## src/rtl/prio_event_encoder_if.sv

```systemverilog
// prio_event_encoder_if: request inputs and valid/ready index output of prio_event_encoder (mask_i only with MASK_EN)
interface prio_event_encoder_if #(
    parameter int WIDTH = 8,
    parameter int IDX_W = $clog2(WIDTH)
);
    logic [WIDTH-1:0] req_i;
    logic             out_valid;
    logic             out_ready;
    logic [IDX_W-1:0] out_idx;
    logic [WIDTH-1:0] pending_o;
`ifdef MASK_EN
    logic [WIDTH-1:0] mask_i;
    modport master (output req_i, out_ready, mask_i, input out_valid, out_idx, pending_o);
    modport slave  (input req_i, out_ready, mask_i, output out_valid, out_idx, pending_o);
`else
    modport master (output req_i, out_ready, input out_valid, out_idx, pending_o);
    modport slave  (input req_i, out_ready, output out_valid, out_idx, pending_o);
`endif
endinterface

```

## src/rtl/prio_event_encoder.sv

```systemverilog
// prio_event_encoder: sticky pending events presented MSB-first on valid/ready; MASK_EN adds mask_i eligibility gating
module prio_event_encoder #(
    parameter int WIDTH = 8,
    parameter int IDX_W = $clog2(WIDTH)
) (
    input logic                clk,
    input logic                rst_n,
    prio_event_encoder_if.slave bus
);
    logic [WIDTH-1:0] pending, pending_next, clr, elig;
    logic [IDX_W-1:0] idx_q, sel;
    logic             valid_q, acc, load;
    always_comb begin
        acc          = valid_q & bus.out_ready;
        clr          = acc ? WIDTH'(1) << idx_q : '0;
        pending_next = (pending & ~clr) | bus.req_i;
`ifdef MASK_EN
        elig         = pending_next & ~bus.mask_i;
`else
        elig         = pending_next;
`endif
        load         = !valid_q | bus.out_ready;
        sel          = '0;
        for (int i = 0; i < WIDTH; i++)
            if (elig[i]) sel = IDX_W'(i);
    end
    // a stalled output keeps its index even if higher bits arrive meanwhile
    always_ff @(posedge clk or negedge rst_n) begin
        if (!rst_n) begin
            pending <= '0;
            valid_q <= 1'b0;
            idx_q   <= '0;
        end else begin
            pending <= pending_next;
            if (load) begin
                valid_q <= |elig;
                idx_q   <= sel;
            end
        end
    end
    assign bus.out_valid = valid_q;
    assign bus.out_idx   = idx_q;
    assign bus.pending_o = pending;
endmodule

```

## src/flat_wrapper.sv

```systemverilog
// flat-port wrapper written by rule: the top's interface ports become plain ports
module prio_event_encoder_flat 
#(
    parameter int WIDTH = 8,
    parameter int IDX_W = $clog2(WIDTH)
)
  (clk, rst_n, bus_req_i, bus_out_ready, bus_out_valid, bus_out_idx, bus_pending_o);
  prio_event_encoder_if #(.WIDTH(WIDTH), .IDX_W(IDX_W)) bus_i ();
  input logic clk;
  input logic rst_n;
  input wire logic [$bits(bus_i.req_i)-1:0] bus_req_i;
  input wire logic [$bits(bus_i.out_ready)-1:0] bus_out_ready;
  output wire logic [$bits(bus_i.out_valid)-1:0] bus_out_valid;
  output wire logic [$bits(bus_i.out_idx)-1:0] bus_out_idx;
  output wire logic [$bits(bus_i.pending_o)-1:0] bus_pending_o;
  assign bus_i.req_i = bus_req_i;
  assign bus_i.out_ready = bus_out_ready;
  assign bus_out_valid = bus_i.out_valid;
  assign bus_out_idx = bus_i.out_idx;
  assign bus_pending_o = bus_i.pending_o;
  prio_event_encoder #(.WIDTH(WIDTH), .IDX_W(IDX_W)) u_core (.clk(clk), .rst_n(rst_n), .bus(bus_i));
endmodule
```

## config.mk

```make
export PLATFORM = ihp-sg13g2
export DESIGN_NAME = prio_event_encoder_flat
export DESIGN_NICKNAME = d
export VERILOG_FILES = /design/src/rtl/prio_event_encoder_if.sv /design/src/rtl/prio_event_encoder.sv /design/src/flat_wrapper.sv
export SDC_FILE = /design/constraint.sdc
export NUM_CORES = 1
export LEC_CHECK = 0
export ABC_AREA = 0
export BUFFER_PORTS_ARGS = -buffer_cell sg13g2_buf_2
export CORE_AREA = 35 35 98 101
export CTS_CLUSTER_SIZE = 6
export DETAILED_ROUTE_END_ITERATION = 10
export DIE_AREA = 0 0 133 136
export GPL_TIMING_DRIVEN = 0
export PLACE_DENSITY_LB_ADDON = 0.2
export RECOVER_POWER = 25
export SYNTH_ARGS = -nofsm -noshare
export SYNTH_HDL_FRONTEND = slang
export SYNTH_SLANG_ARGS = --single-unit
```

## constraint.sdc

```tcl
create_clock -name clk -period 2.2 [get_ports clk]
set_input_delay 0.44 -clock clk [delete_from_list [all_inputs] [get_ports clk]]
set_output_delay 0.44 -clock clk [all_outputs]
set_load 0.1 [all_outputs]
```

* After elaboration in Yosys (flattened, before gate mapping) *
Index checks and enable logic that the tools add are counted.

storage, ports and cells
  bits in registers = 12
  input bits = 11
  output and inout bits = 12
  logic and storage cells = 19

operators by class
  shift-type cells = 1
  multiplexer cells = 8
  bitwise operators = 5
  reduce and logical (&&, ||, !) cells = 2

operator list
  operator                                         number
  2-to-1 mux 3 bit                                 6
  bitwise AND 8 bit                                1
  2-to-1 mux 8 bit                                 1
  NOT 8 bit                                        1
  OR 8 bit                                         1
  OR reduction 8 bit                               1
  << shifter 1 x 3 -> 8 bit, first input constant  1
  bitwise AND 1 bit                                1
  logical NOT 1 bit                                1
  2-to-1 mux 1 bit                                 1
  OR 1 bit                                         1

* Logic depth before layout (Yosys ltp) *
Gate-level depths: netlist of the first run.

  word-level depth = 12
  depth in mapped cells = 6
  mapped depth without buffers = 6

* Least setup slack after synthesis of the first run *
OpenSTA, ideal clock, no wires.

  path type = register -> register
  start = register u_core.idx_q[2] (netlist: u_core.bus.out_idx[2])
  end = register u_core.idx_q[2] (netlist: u_core.bus.out_idx[2])
  library setup time = 129 ps
  data arrival time = 1,217 ps
  required time = 2,071 ps
  setup slack = 855 ps
  stages on the path, launching flop included = 6
  path buffers = 0
  clock period less this slack = 1,345 ps
  cell sequence = dfrbpq_1 > nor2b_2 > nand4_1 > a21o_1 > nor4_2 > a21oi_1

on the way
  elaborated cells on any way between the ends = 10
  classes of those cells = shift: 1; mux: 6; bitwise: 3

RTL lines
  element                         line                      text
  start: declaration              prio_event_encoder.sv:11  logic [IDX_W-1:0] idx_q, sel;
  start signal: assignment        prio_event_encoder.sv:37  idx_q <= sel;
  << shifter 1 x 3 -> 8 bit       prio_event_encoder.sv:15  clr = acc ? WIDTH'(1) << idx_q : '0;
  2-to-1 mux 8 bit                prio_event_encoder.sv:15
  NOT 8 bit                       prio_event_encoder.sv:16  pending_next = (pending & ~clr) | bus.req_i;
  bitwise AND 8 bit               prio_event_encoder.sv:16
  OR 8 bit                        prio_event_encoder.sv:16
  via u_core.elig[5]              prio_event_encoder.sv:10  logic [WIDTH-1:0] pending, pending_next, clr, elig;
  2-to-1 mux 3 bit (3 in series)  prio_event_encoder.sv:25  if (elig[i]) sel = IDX_W'(i);

The timed path passes the listed nets, and every way through them passes these cells.
A chain may end at the register's enable or synchronous reset.

* Final worst setup path of the first run *
  start = input port bus_out_ready
  end = register u_core.idx_q[2] (netlist: u_core.bus.out_idx[2])

on the way
  elaborated cells on any way between the ends = 11
  classes of those cells = mux: 6; bitwise: 5

RTL lines
  element                         line                      text
  start: declaration              flat_wrapper.sv:12        input wire logic [$bits(bus_i.out_ready)-1:0] bus_out_ready;
  bitwise AND 1 bit               prio_event_encoder.sv:14  acc = valid_q & bus.out_ready;
  2-to-1 mux 8 bit                prio_event_encoder.sv:15
  NOT 8 bit                       prio_event_encoder.sv:16
  bitwise AND 8 bit               prio_event_encoder.sv:16
  OR 8 bit                        prio_event_encoder.sv:16
  via u_core.elig[6]              prio_event_encoder.sv:10
  2-to-1 mux 3 bit (2 in series)  prio_event_encoder.sv:25

The timed path passes the listed nets, and every way through them passes these cells.

==> results of run 1 <==
-- worst paths after layout --
path / endpoint / start / depth (start not counted)
worst max-delay path: u_core.bus.out_idx[2] / bus_out_ready / 6
worst min-delay path: u_core.bus.pending_o[0] / u_core.bus.pending_o[0] / 2
worst max register to register: u_core.bus.out_idx[2] / u_core.bus.out_valid / 5
worst min register to register: u_core.bus.pending_o[0] / u_core.bus.pending_o[0] / 2
max in group asynchronous: u_core.bus.pending_o[1] / rst_n / 2
min in group asynchronous: u_core.bus.pending_o[4] / rst_n / 2
-- routing by layer --
| layer | routed length, µm | share of wire (%) | global-route usage [%] | up-vias |
|---|---|---|---|---|
| Metal3 | 1520 | 59 | 4.28 | 7 |
| Metal4 | 31 | 1.2 | 0 | 0 |
| Metal2 | 1030 | 40 | 3.80 | 231 |
| Metal1 | - | - | - | 271 |
| Metal5 | 0 | 0 | 0 | - |
-- cell usage in the layout (no fill, tap or decap) --
cell,Yosys,final
buf_2,0,24
dfrbpq_1,12,12
o21ai_1,8,8
nand2b_1,7,7
nor2_1,5,5
a21oi_1,4,4
nand4_1,3,3
buf_1,0,3
inv_1,2,2
nand3b_1,2,2
nand2_1,2,2
nor2b_2,2,2
or2_1,2,2
nand2_2,1,1
a21o_1,1,1
and2_1,1,1
nand3_1,1,1
inv_2,1,1
a221oi_1,1,1
or2_2,1,1
and3_1,1,1
a22oi_1,1,1
nor4_2,1,1
-- power by group --
part | switching [mW] | internal [mW]
logic | 0.0486 | 0.0189
registers | 0.00531 | 0.276
clock network | 0.0420 | 0.0273
total | 0.0960 | 0.322
-- cells by family after synthesis --
family | count (synthesis) | synth area share (%)
simple gates | 29 | 27.8
compound gates | 15 | 14.1
buf+inv | 3 | 1.74
flops | 12 | 56.3
-- per-stage QoR --
step	setup WS [ns]	utilization (%)	std cells	hold slack (ns)
2_1_floorplan	0.855	-	59	0.537
3_3_place_gp	0.794	32.7	81	0.325
3_5_place_dp	0.807	33.1	83	0.325
4_1_cts	0.979	33.8	86	0.345
5_1_grt	0.893	33.7	86	0.367
6_report	0.999	33.7	86	0.338
-- layout make-up --
class                           count  area, µm²
Timing Repair Buffer               24        212
Sequential cell                    12        588
Fill cell                         261       2520
Inverter                            3       18.1
Multi-Input combinational cell     44        437
Clock buffer                        3       27.2
-- synthesized netlist by cell type, drive strengths merged (2+ instances only) --
| library cell | n |
|---|---|
| nor2b | 2 |
| nand2b | 7 |
| inv | 3 |
| nand4 | 3 |
| a21oi | 4 |
| dfrbpq | 12 |
| o21ai | 8 |
| nand3b | 2 |
| or2 | 3 |
| nand2 | 3 |
| nor2 | 5 |
-- sequential cells by signal, summed over array words and instances (netlist names) --
signal and count:
u_core.bus.out_valid 1, u_core.bus.pending_o 8, u_core.bus.out_idx 3
-- worst max-delay path, cell delays in order --
cell and delay, ns:
buf_2 0.07, nand3b_1 0.21, o21ai_1 0.20, nand2_2 0.10, nor4_2 0.15, a21oi_1 0.08
==> impl_metrics.yaml, run 1 <==
sta:
  period_share_pct: 54.6
  slew_headroom_pct: 90.9
  hold_viol_final: 0
  tightest_slew_ns: 0.228
  fmax_mhz: 833
  finalSetupViolCount: 0
  rsz0062_at_grt: "no"
  fin_skew_ns: 0.00889
  final.min_clock_period_ns: 1.20
  drv_fanout: 0
  finalMaxSlewViolations: 0
  setup_tns_ns: 0
floorplan:
  num_rows: 16
  core_area_um2: 3800
  dieHeight_um: 136
  dieArea_um2: 18100
  dieWidth_um: 133
  tap_cells: 0
  io_pins: 23
  initial_utilization_pct: 27.4
critical_path:
  start_kind: "input port"
  critical_path.max_fanout: 4
  end_kind: "flip-flop"
  criticalPathCategory: "input port to flip-flop"
  required_ns: 2.25
  reg2reg_setup_slack_ns: 1.06
  critPathArrivalTime_ns: 1.25
synthesis:
  ys_seq_area_share_pct: 56.3
  synth_largest_area_cell: "dfrbpq_1"
  synthFlopType: "dfrbpq_1"
  synth_area_um2: 1040
  synth_top_area_share_pct: 56.3
  synth_seq_cells: 12
  synth_nets: 70
  synth_area_per_cell_um2: 17.7
  synthDistinctLibCells: 21
  ys_warn_count: 1
  syn_inst: 59
  yosys-top-cells-area: "dfrbpq_1 (56%), o21ai_1 (7.0%), nand2b_1 (6.1%)"
clock_tree:
  postCtsSetupBuffers: 0
  ctsResizeCount: 0
  clock_sinks: 12
  cts_buffers: 3
  cts_tree: "done"
  clk_path_buf_depth: 2
  htreeDepth: 1
  clk_pin_slew_ns: 0.06
  cts_hold_buf: 0
  clock_latency_ns: 0.17
  clock-root-buffer: "buf_2"
route:
  finalWirelength_um: 2580
  routed-via-count: 509
  wire_per_inst_um: 30.0
  detail_route.drc_violations: 0
  drt-pass1-iter-count: 4
  drtAntennaViolNets: 0
  drtIter0Drc: 16
  vias_per_cell: 5.92
run:
  maxCapViolations: 0
finish:
  finalInstanceArea_um2: 1280
  area_growth_pct: 23.0
  fin_nets: 99
  antenna_cells: 0
  drive_gt1_share_pct: 34.9
power_and_ir_drop:
  leakage_nw: 162
  pwr_density_cell_nw_per_um2: 326
  ir_drop_uv: 713
  power.total_mw: 0.418
global_routing:
  grt_pass1_vias: 544
  grt_first_pass_wirelength_um: 3750
  gr-total-overflow: 0
  grt_start_max_net_pins: 9
  grt_usage_pct: 2.04
  antenna_found_initial: 0
status:
  status: "finished clean"
placement:
  numPortBuffers: 22
  hpwl_um: 2190
  place_congestion: 0.505
  placed_cell_area_um2: 1260
hold_path:
  hold_class: "flip-flop to flip-flop"
(Power assumes the default switching activity.)
==> run 2, diff against run 1 <==
clock period = 1.1 ns   (was 2.2 ns; I/O delays follow)
==> impl_metrics.yaml, run 2 (synthesized netlist as in run 1, its figures left out) <==
placement:
  hpwl_um: 2240
  place_congestion: 0.466
  numPortBuffers: 22
hold_path:
  timing.hold.worst.start: "bus_req_i[0]"
  hold_class: "input port to flip-flop"
route:
  drtAntennaViolNets: 0
  finalWirelength_um: 2840
  vias_per_cell: 5.82
  routed-via-count: 553
  detail_route.drc_violations: 0
  drt-pass1-iter-count: 4
  wire_per_inst_um: 29.9
  drtIter0Drc: 19
sta:
  fmax_mhz: 864
  drv_fanout: 0
  tightest_slew_ns: 0.275
  period_share_pct: 105
  fin_skew_ns: 0.00345
  final.min_clock_period_ns: 1.16
  hold_viol_final: 0
  finalMaxSlewViolations: 0
  slew_headroom_pct: 89.0
  finalSetupViolCount: 2
  timing.final.ws_setup_ns: -0.0568
status:
  status: "finished with violations"
  violations: "negative setup slack"
critical_path:
  critPathMaxStageDelay_ns: 0.29
  end_kind: "flip-flop"
  r2r-start: "u_core.bus.out_idx[2]"
  cp_top_family: "compound AO/OA/AOI/OAI gates"
  crit_chain: "nor2b_2 -> nand4_1 -> a221oi_1 -> o21ai_1 -> a21oi_1"
  required_ns: 1.15
  crit_buf_inv: 0
  slowest_stage: "a221oi_1"
  startpoint: "u_core.bus.out_idx[2]"
  critPathArrivalTime_ns: 1.21
  criticalPathCategory: "flip-flop to flip-flop"
  start_kind: "flip-flop"
  critical_path.max_fanout: 7
finish:
  fillers: 273
  multi_input_area_um2: 445
  area_growth_pct: 31.7
  fin_nets: 108
  final_cell_mix: "buf_2 (26), buf_1 (9), o21ai_1 (8), dfrbpq_1 (8), nand2b_1 (7)"
  largest_reg_flops: 8
  fin_util_pct: 36.1
  final_common_cell: "buf_2"
  drive_gt1_share_pct: 41.1
  register_area_um2: 595
  antenna_cells: 0
floorplan:
  dieHeight_um: 136
  dieWidth_um: 133
  core_area_um2: 3800
  dieArea_um2: 18100
  initial_utilization_pct: 27.4
  io_pins: 23
  num_rows: 16
  tap_cells: 0
power_and_ir_drop:
  leakage_nw: 153
  p_sw_share_pct: 23.5
  p_int_mw: 0.658
  pwr_density_cell_nw_per_um2: 626
  ir_drop_uv: 1800
  power.total_mw: 0.860
  pwr-share-seq_pct: 65.6
  switchingPower_mw: 0.202
  p_comb_share_pct: 17.8
  clockPowerShare_pct: 16.7
clock_tree:
  cts_buffers: 3
  cts_tree: "done"
  clock_latency_ns: 0.17
  clk_path_buf_depth: 2
  cts_hold_buf: 0
  clk_pin_slew_ns: 0.07
  clock-root-buffer: "buf_2"
  htreeDepth: 1
  clock_sinks: 12
global_routing:
  grt_start_max_net_pins: 9
  grt_first_pass_wirelength_um: 3780
  grt_usage_pct: 2.00
  gr-total-overflow: 0
  grt_pass1_vias: 533
  antenna_found_initial: 0
run:
  maxCapViolations: 0
[run 2: cell types whose count changed in the layout (fill, tap and decap cells not counted)]
| cell | before | now |
|---|---|---|
| buf_1 | 3 | 9 |
| dfrbpq_1 | 12 | 8 |
| dfrbpq_2 | 0 | 4 |
| buf_2 | 24 | 26 |
| nor2_1 | 5 | 3 |
| nor2_2 | 0 | 2 |
| buf_4 | 0 | 1 |
[run 2: worst paths after layout]
path	end	slack, ns	cells after the start
setup reg to reg	u_core.bus.out_idx[1]	-0.06	5
setup / recovery	u_core.bus.out_idx[1]	-0.06	5
min in group asynchronous	u_core.bus.pending_o[4]	0.36	2
hold / removal	u_core.bus.pending_o[0]	0.23	2
hold reg to reg	u_core.bus.pending_o[0]	0.34	2
max in group asynchronous	u_core.bus.out_valid	0.61	2
[run 2: power groups by stage]
| stage | clock (mW) | combinational (mW) | sequential, mW |
|---|---|---|---|
| 6_report | 0.143 | 0.153 | 0.564 |
| 5_1_grt | 0.167 | 0.162 | 0.563 |
| 4_1_cts | 0.150 | 0.140 | 0.565 |
| 3_5_place_dp | 0 | 0.137 | 0.574 |
| 3_3_place_gp | 0 | 0.136 | 0.574 |
| 2_1_floorplan | 0 | 0.0361 | 0.631 |
[run 2: metrics by stage]
step / std cells / instance area [µm²] / setup WS, ns / setup TNS (ns) / hold WS [ns]
6_report: 95 / 1370 / -0.0568 / -0.0694 / 0.234
5_1_grt: 95 / 1370 / -0.0728 / -0.102 / 0.232
4_1_cts: 88 / 1310 / 0.0527 / 0 / 0.228
3_5_place_dp: 83 / 1260 / -0.0619 / -0.151 / 0.322
3_3_place_gp: 81 / 1250 / -0.0786 / -0.255 / 0.321
2_1_floorplan: 59 / 1050 / 0.00408 / 0 / 0.317
[run 2: final cells by class]
class	instances	area share (%)
multi-input cells	44	32.4
repair buffers	33	21.0
clock buffers	3	1.98
inverters	3	1.32
flip-flops and latches	12	43.3
[run 2: timing repair]
action	4_1_cts	5_1_grt
resized for setup	0	3
endpoints found under the setup margin	1	4
endpoints found under the hold margin	0	0
setup buffers	2	7
pin swaps	0	4
[run 2: per-layer routing]
metal / share of wire (%) / up-vias / routed length (µm) / GRT usage (%)
Metal1: - / 292 / - / -
Metal2: 60 / 255 / 1690 / 5.58
Metal3: 39 / 6 / 1120 / 2.78
Metal4: 0.99 / 0 / 28 / 0
Metal5: 0 / - / 0 / 0
==> run 3, diff against run 2 <==
GPL_ROUTABILITY_DRIVEN = 0   (was default)
PLACE_DENSITY_LB_ADDON = default   (was 0.2)
==> impl_metrics.yaml, run 3 (synthesized netlist as in run 1, its figures left out) <==
status:
  status: "finished clean"
critical_path:
  r2r-start: "u_core.bus.out_idx[0]"
  crit_chain: "nand3b_1 -> buf_1 -> o21ai_1 -> nand2_2 -> nor4_2 -> a21oi_1"
  critical_path_depth: 6
  criticalPathCategory: "flip-flop to flip-flop"
  cp_top_family: "simple AND/OR/NAND/NOR gates"
  startpoint: "u_core.bus.out_idx[0]"
  crit_buf_inv: 1
  ff2ff_path_depth: 6
  start_kind: "flip-flop"
  end_kind: "flip-flop"
  required_ns: 1.15
  critical_path.max_fanout: 6
  critPathArrivalTime_ns: 1.09
  critPathMaxStageDelay_ns: 0.22
  slowest_stage: "dfrbpq_2"
power_and_ir_drop:
  switchingPower_mw: 0.198
  leakage_nw: 160
  pwr_density_cell_nw_per_um2: 642
  clockPowerShare_pct: 16.7
  p_comb_share_pct: 16.9
  p_sw_share_pct: 23.3
  p_int_mw: 0.652
  pwr-share-seq_pct: 66.4
  ir_drop_uv: 1650
sta:
  setup_tns_ns: 0
  period_share_pct: 93.9
  tightest_slew_ns: 0.226
  fmax_mhz: 968
  finalSetupViolCount: 0
  rsz0062_at_grt: "yes"
  slew_headroom_pct: 91.0
  hold_viol_final: 0
  fin_skew_ns: 0.00105
  drv_fanout: 0
  finalMaxSlewViolations: 0
  final.min_clock_period_ns: 1.03
route:
  detail_route.drc_violations: 0
  routed-via-count: 516
  finalWirelength_um: 2730
  dr_wl_metal4_um: 7
  drt-metal2-wl_um: 1730
  metal3WireLength_um: 994
  wire_per_inst_um: 30.3
  drtAntennaViolNets: 0
  drtIter0Drc: 9
  vias_per_cell: 5.73
  drt-pass1-iter-count: 3
global_routing:
  grt_usage_pct: 1.98
  gr-total-overflow: 0
  antenna_found_initial: 0
  grt_pass1_vias: 523
  grt_first_pass_wirelength_um: 3740
  grt_start_max_net_pins: 9
finish:
  largest_reg_flops: 8
  area_growth_pct: 27.0
  fillers: 258
  final_cell_mix: "buf_2 (25), o21ai_1 (8), dfrbpq_1 (8), nand2b_1 (7), buf_1 (6)"
  finalInstanceArea_um2: 1320
  antenna_cells: 0
  final_common_cell: "buf_2"
  drive_gt1_share_pct: 40.0
  fin_nets: 103
  fin_util_pct: 34.8
clock_tree:
  cts_buffers: 3
  cts_hold_buf: 0
  cts_tree: "done"
  clock-root-buffer: "buf_2"
  clk_pin_slew_ns: 0.07
  clock_latency_ns: 0.17
  htreeDepth: 1
  clock_sinks: 12
  clk_path_buf_depth: 2
floorplan:
  dieHeight_um: 136
  dieArea_um2: 18100
  num_rows: 16
  io_pins: 23
  initial_utilization_pct: 27.4
  dieWidth_um: 133
  core_area_um2: 3800
  tap_cells: 0
placement:
  placed_cell_area_um2: 1260
  numPortBuffers: 22
  hpwl_um: 2260
hold_path:
  hold_path_depth: 2
  timing.hold.worst.start: "bus_req_i[0]"
  hold_class: "input port to flip-flop"
run:
  maxCapViolations: 0
==> run 3: cell types whose count changed in the layout (fill, tap and decap cells not counted), sizes merged <==
cell	change
buf	-5
==> run 3: worst register-to-register path: stages (launching register included) <==
cell and delay [ns]:
dfrbpq_2 0.22, nand3b_1 0.14, buf_1 0.11, o21ai_1 0.13, nand2_2 0.10, nor4_2 0.15, a21oi_1 0.08
==> run 3: power groups by stage <==
stage	combinational (mW)	clock (mW)	sequential (mW)
final	0.144	0.142	0.564
after global routing	0.154	0.162	0.564
after CTS	0.141	0.146	0.564
after detailed placement	0.139	0	0.574
after global placement	0.137	0	0.573
after floorplan	0.0361	0	0.631
==> run 3: per-stage QoR <==
| step | hold slack, ns | instances | total power [mW] | setup slack (ns) |
|---|---|---|---|---|
| 2_1_floorplan | 0.317 | 59 | 0.667 | 0.00408 |
| 3_3_place_gp | 0.311 | 81 | 0.710 | -0.0804 |
| 3_5_place_dp | 0.335 | 83 | 0.713 | -0.0742 |
| 4_1_cts | 0.235 | 87 | 0.851 | 0.0426 |
| 5_1_grt | 0.232 | 90 | 0.880 | -0.0233 |
| 6_report | 0.238 | 90 | 0.850 | 0.0666 |
==> run 3: area by class of cell <==
cell class / count / area, µm² / area share (%)
inverters: 3 / 18.1 / 1.37
multi-input cells: 44 / 441 / 33.3
flip-flops and latches: 12 / 595 / 44.9
repair buffers: 28 / 243 / 18.4
clock buffers: 3 / 27.2 / 2.05
==> run 3: worst paths after layout <==
path / to / slack, ns
worst min register to register: u_core.bus.pending_o[0] / 0.34
max in group asynchronous: u_core.bus.pending_o[3] / 0.59
worst max-delay path: u_core.bus.out_idx[2] / 0.07
min in group asynchronous: u_core.bus.pending_o[4] / 0.37
worst max register to register: u_core.bus.out_idx[2] / 0.07
worst min-delay path: u_core.bus.pending_o[0] / 0.24
==> run 3: layer usage <==
layer | vias to the layer above | part of all wire, % | track usage, %
Metal1 | 279 | - | -
Metal2 | 235 | 63 | 5.78
Metal3 | 2 | 36 | 2.54
Metal4 | 0 | 0.26 | 0
Metal5 | - | 0 | 0
==> run 3: timing repair <==
item                       in CTS  in global routing
setup endpoints to repair       2                  3
pin swaps                       0                  4
gates cloned                    0                  0
setup buffers                   1                  3
resized for setup               0                  1
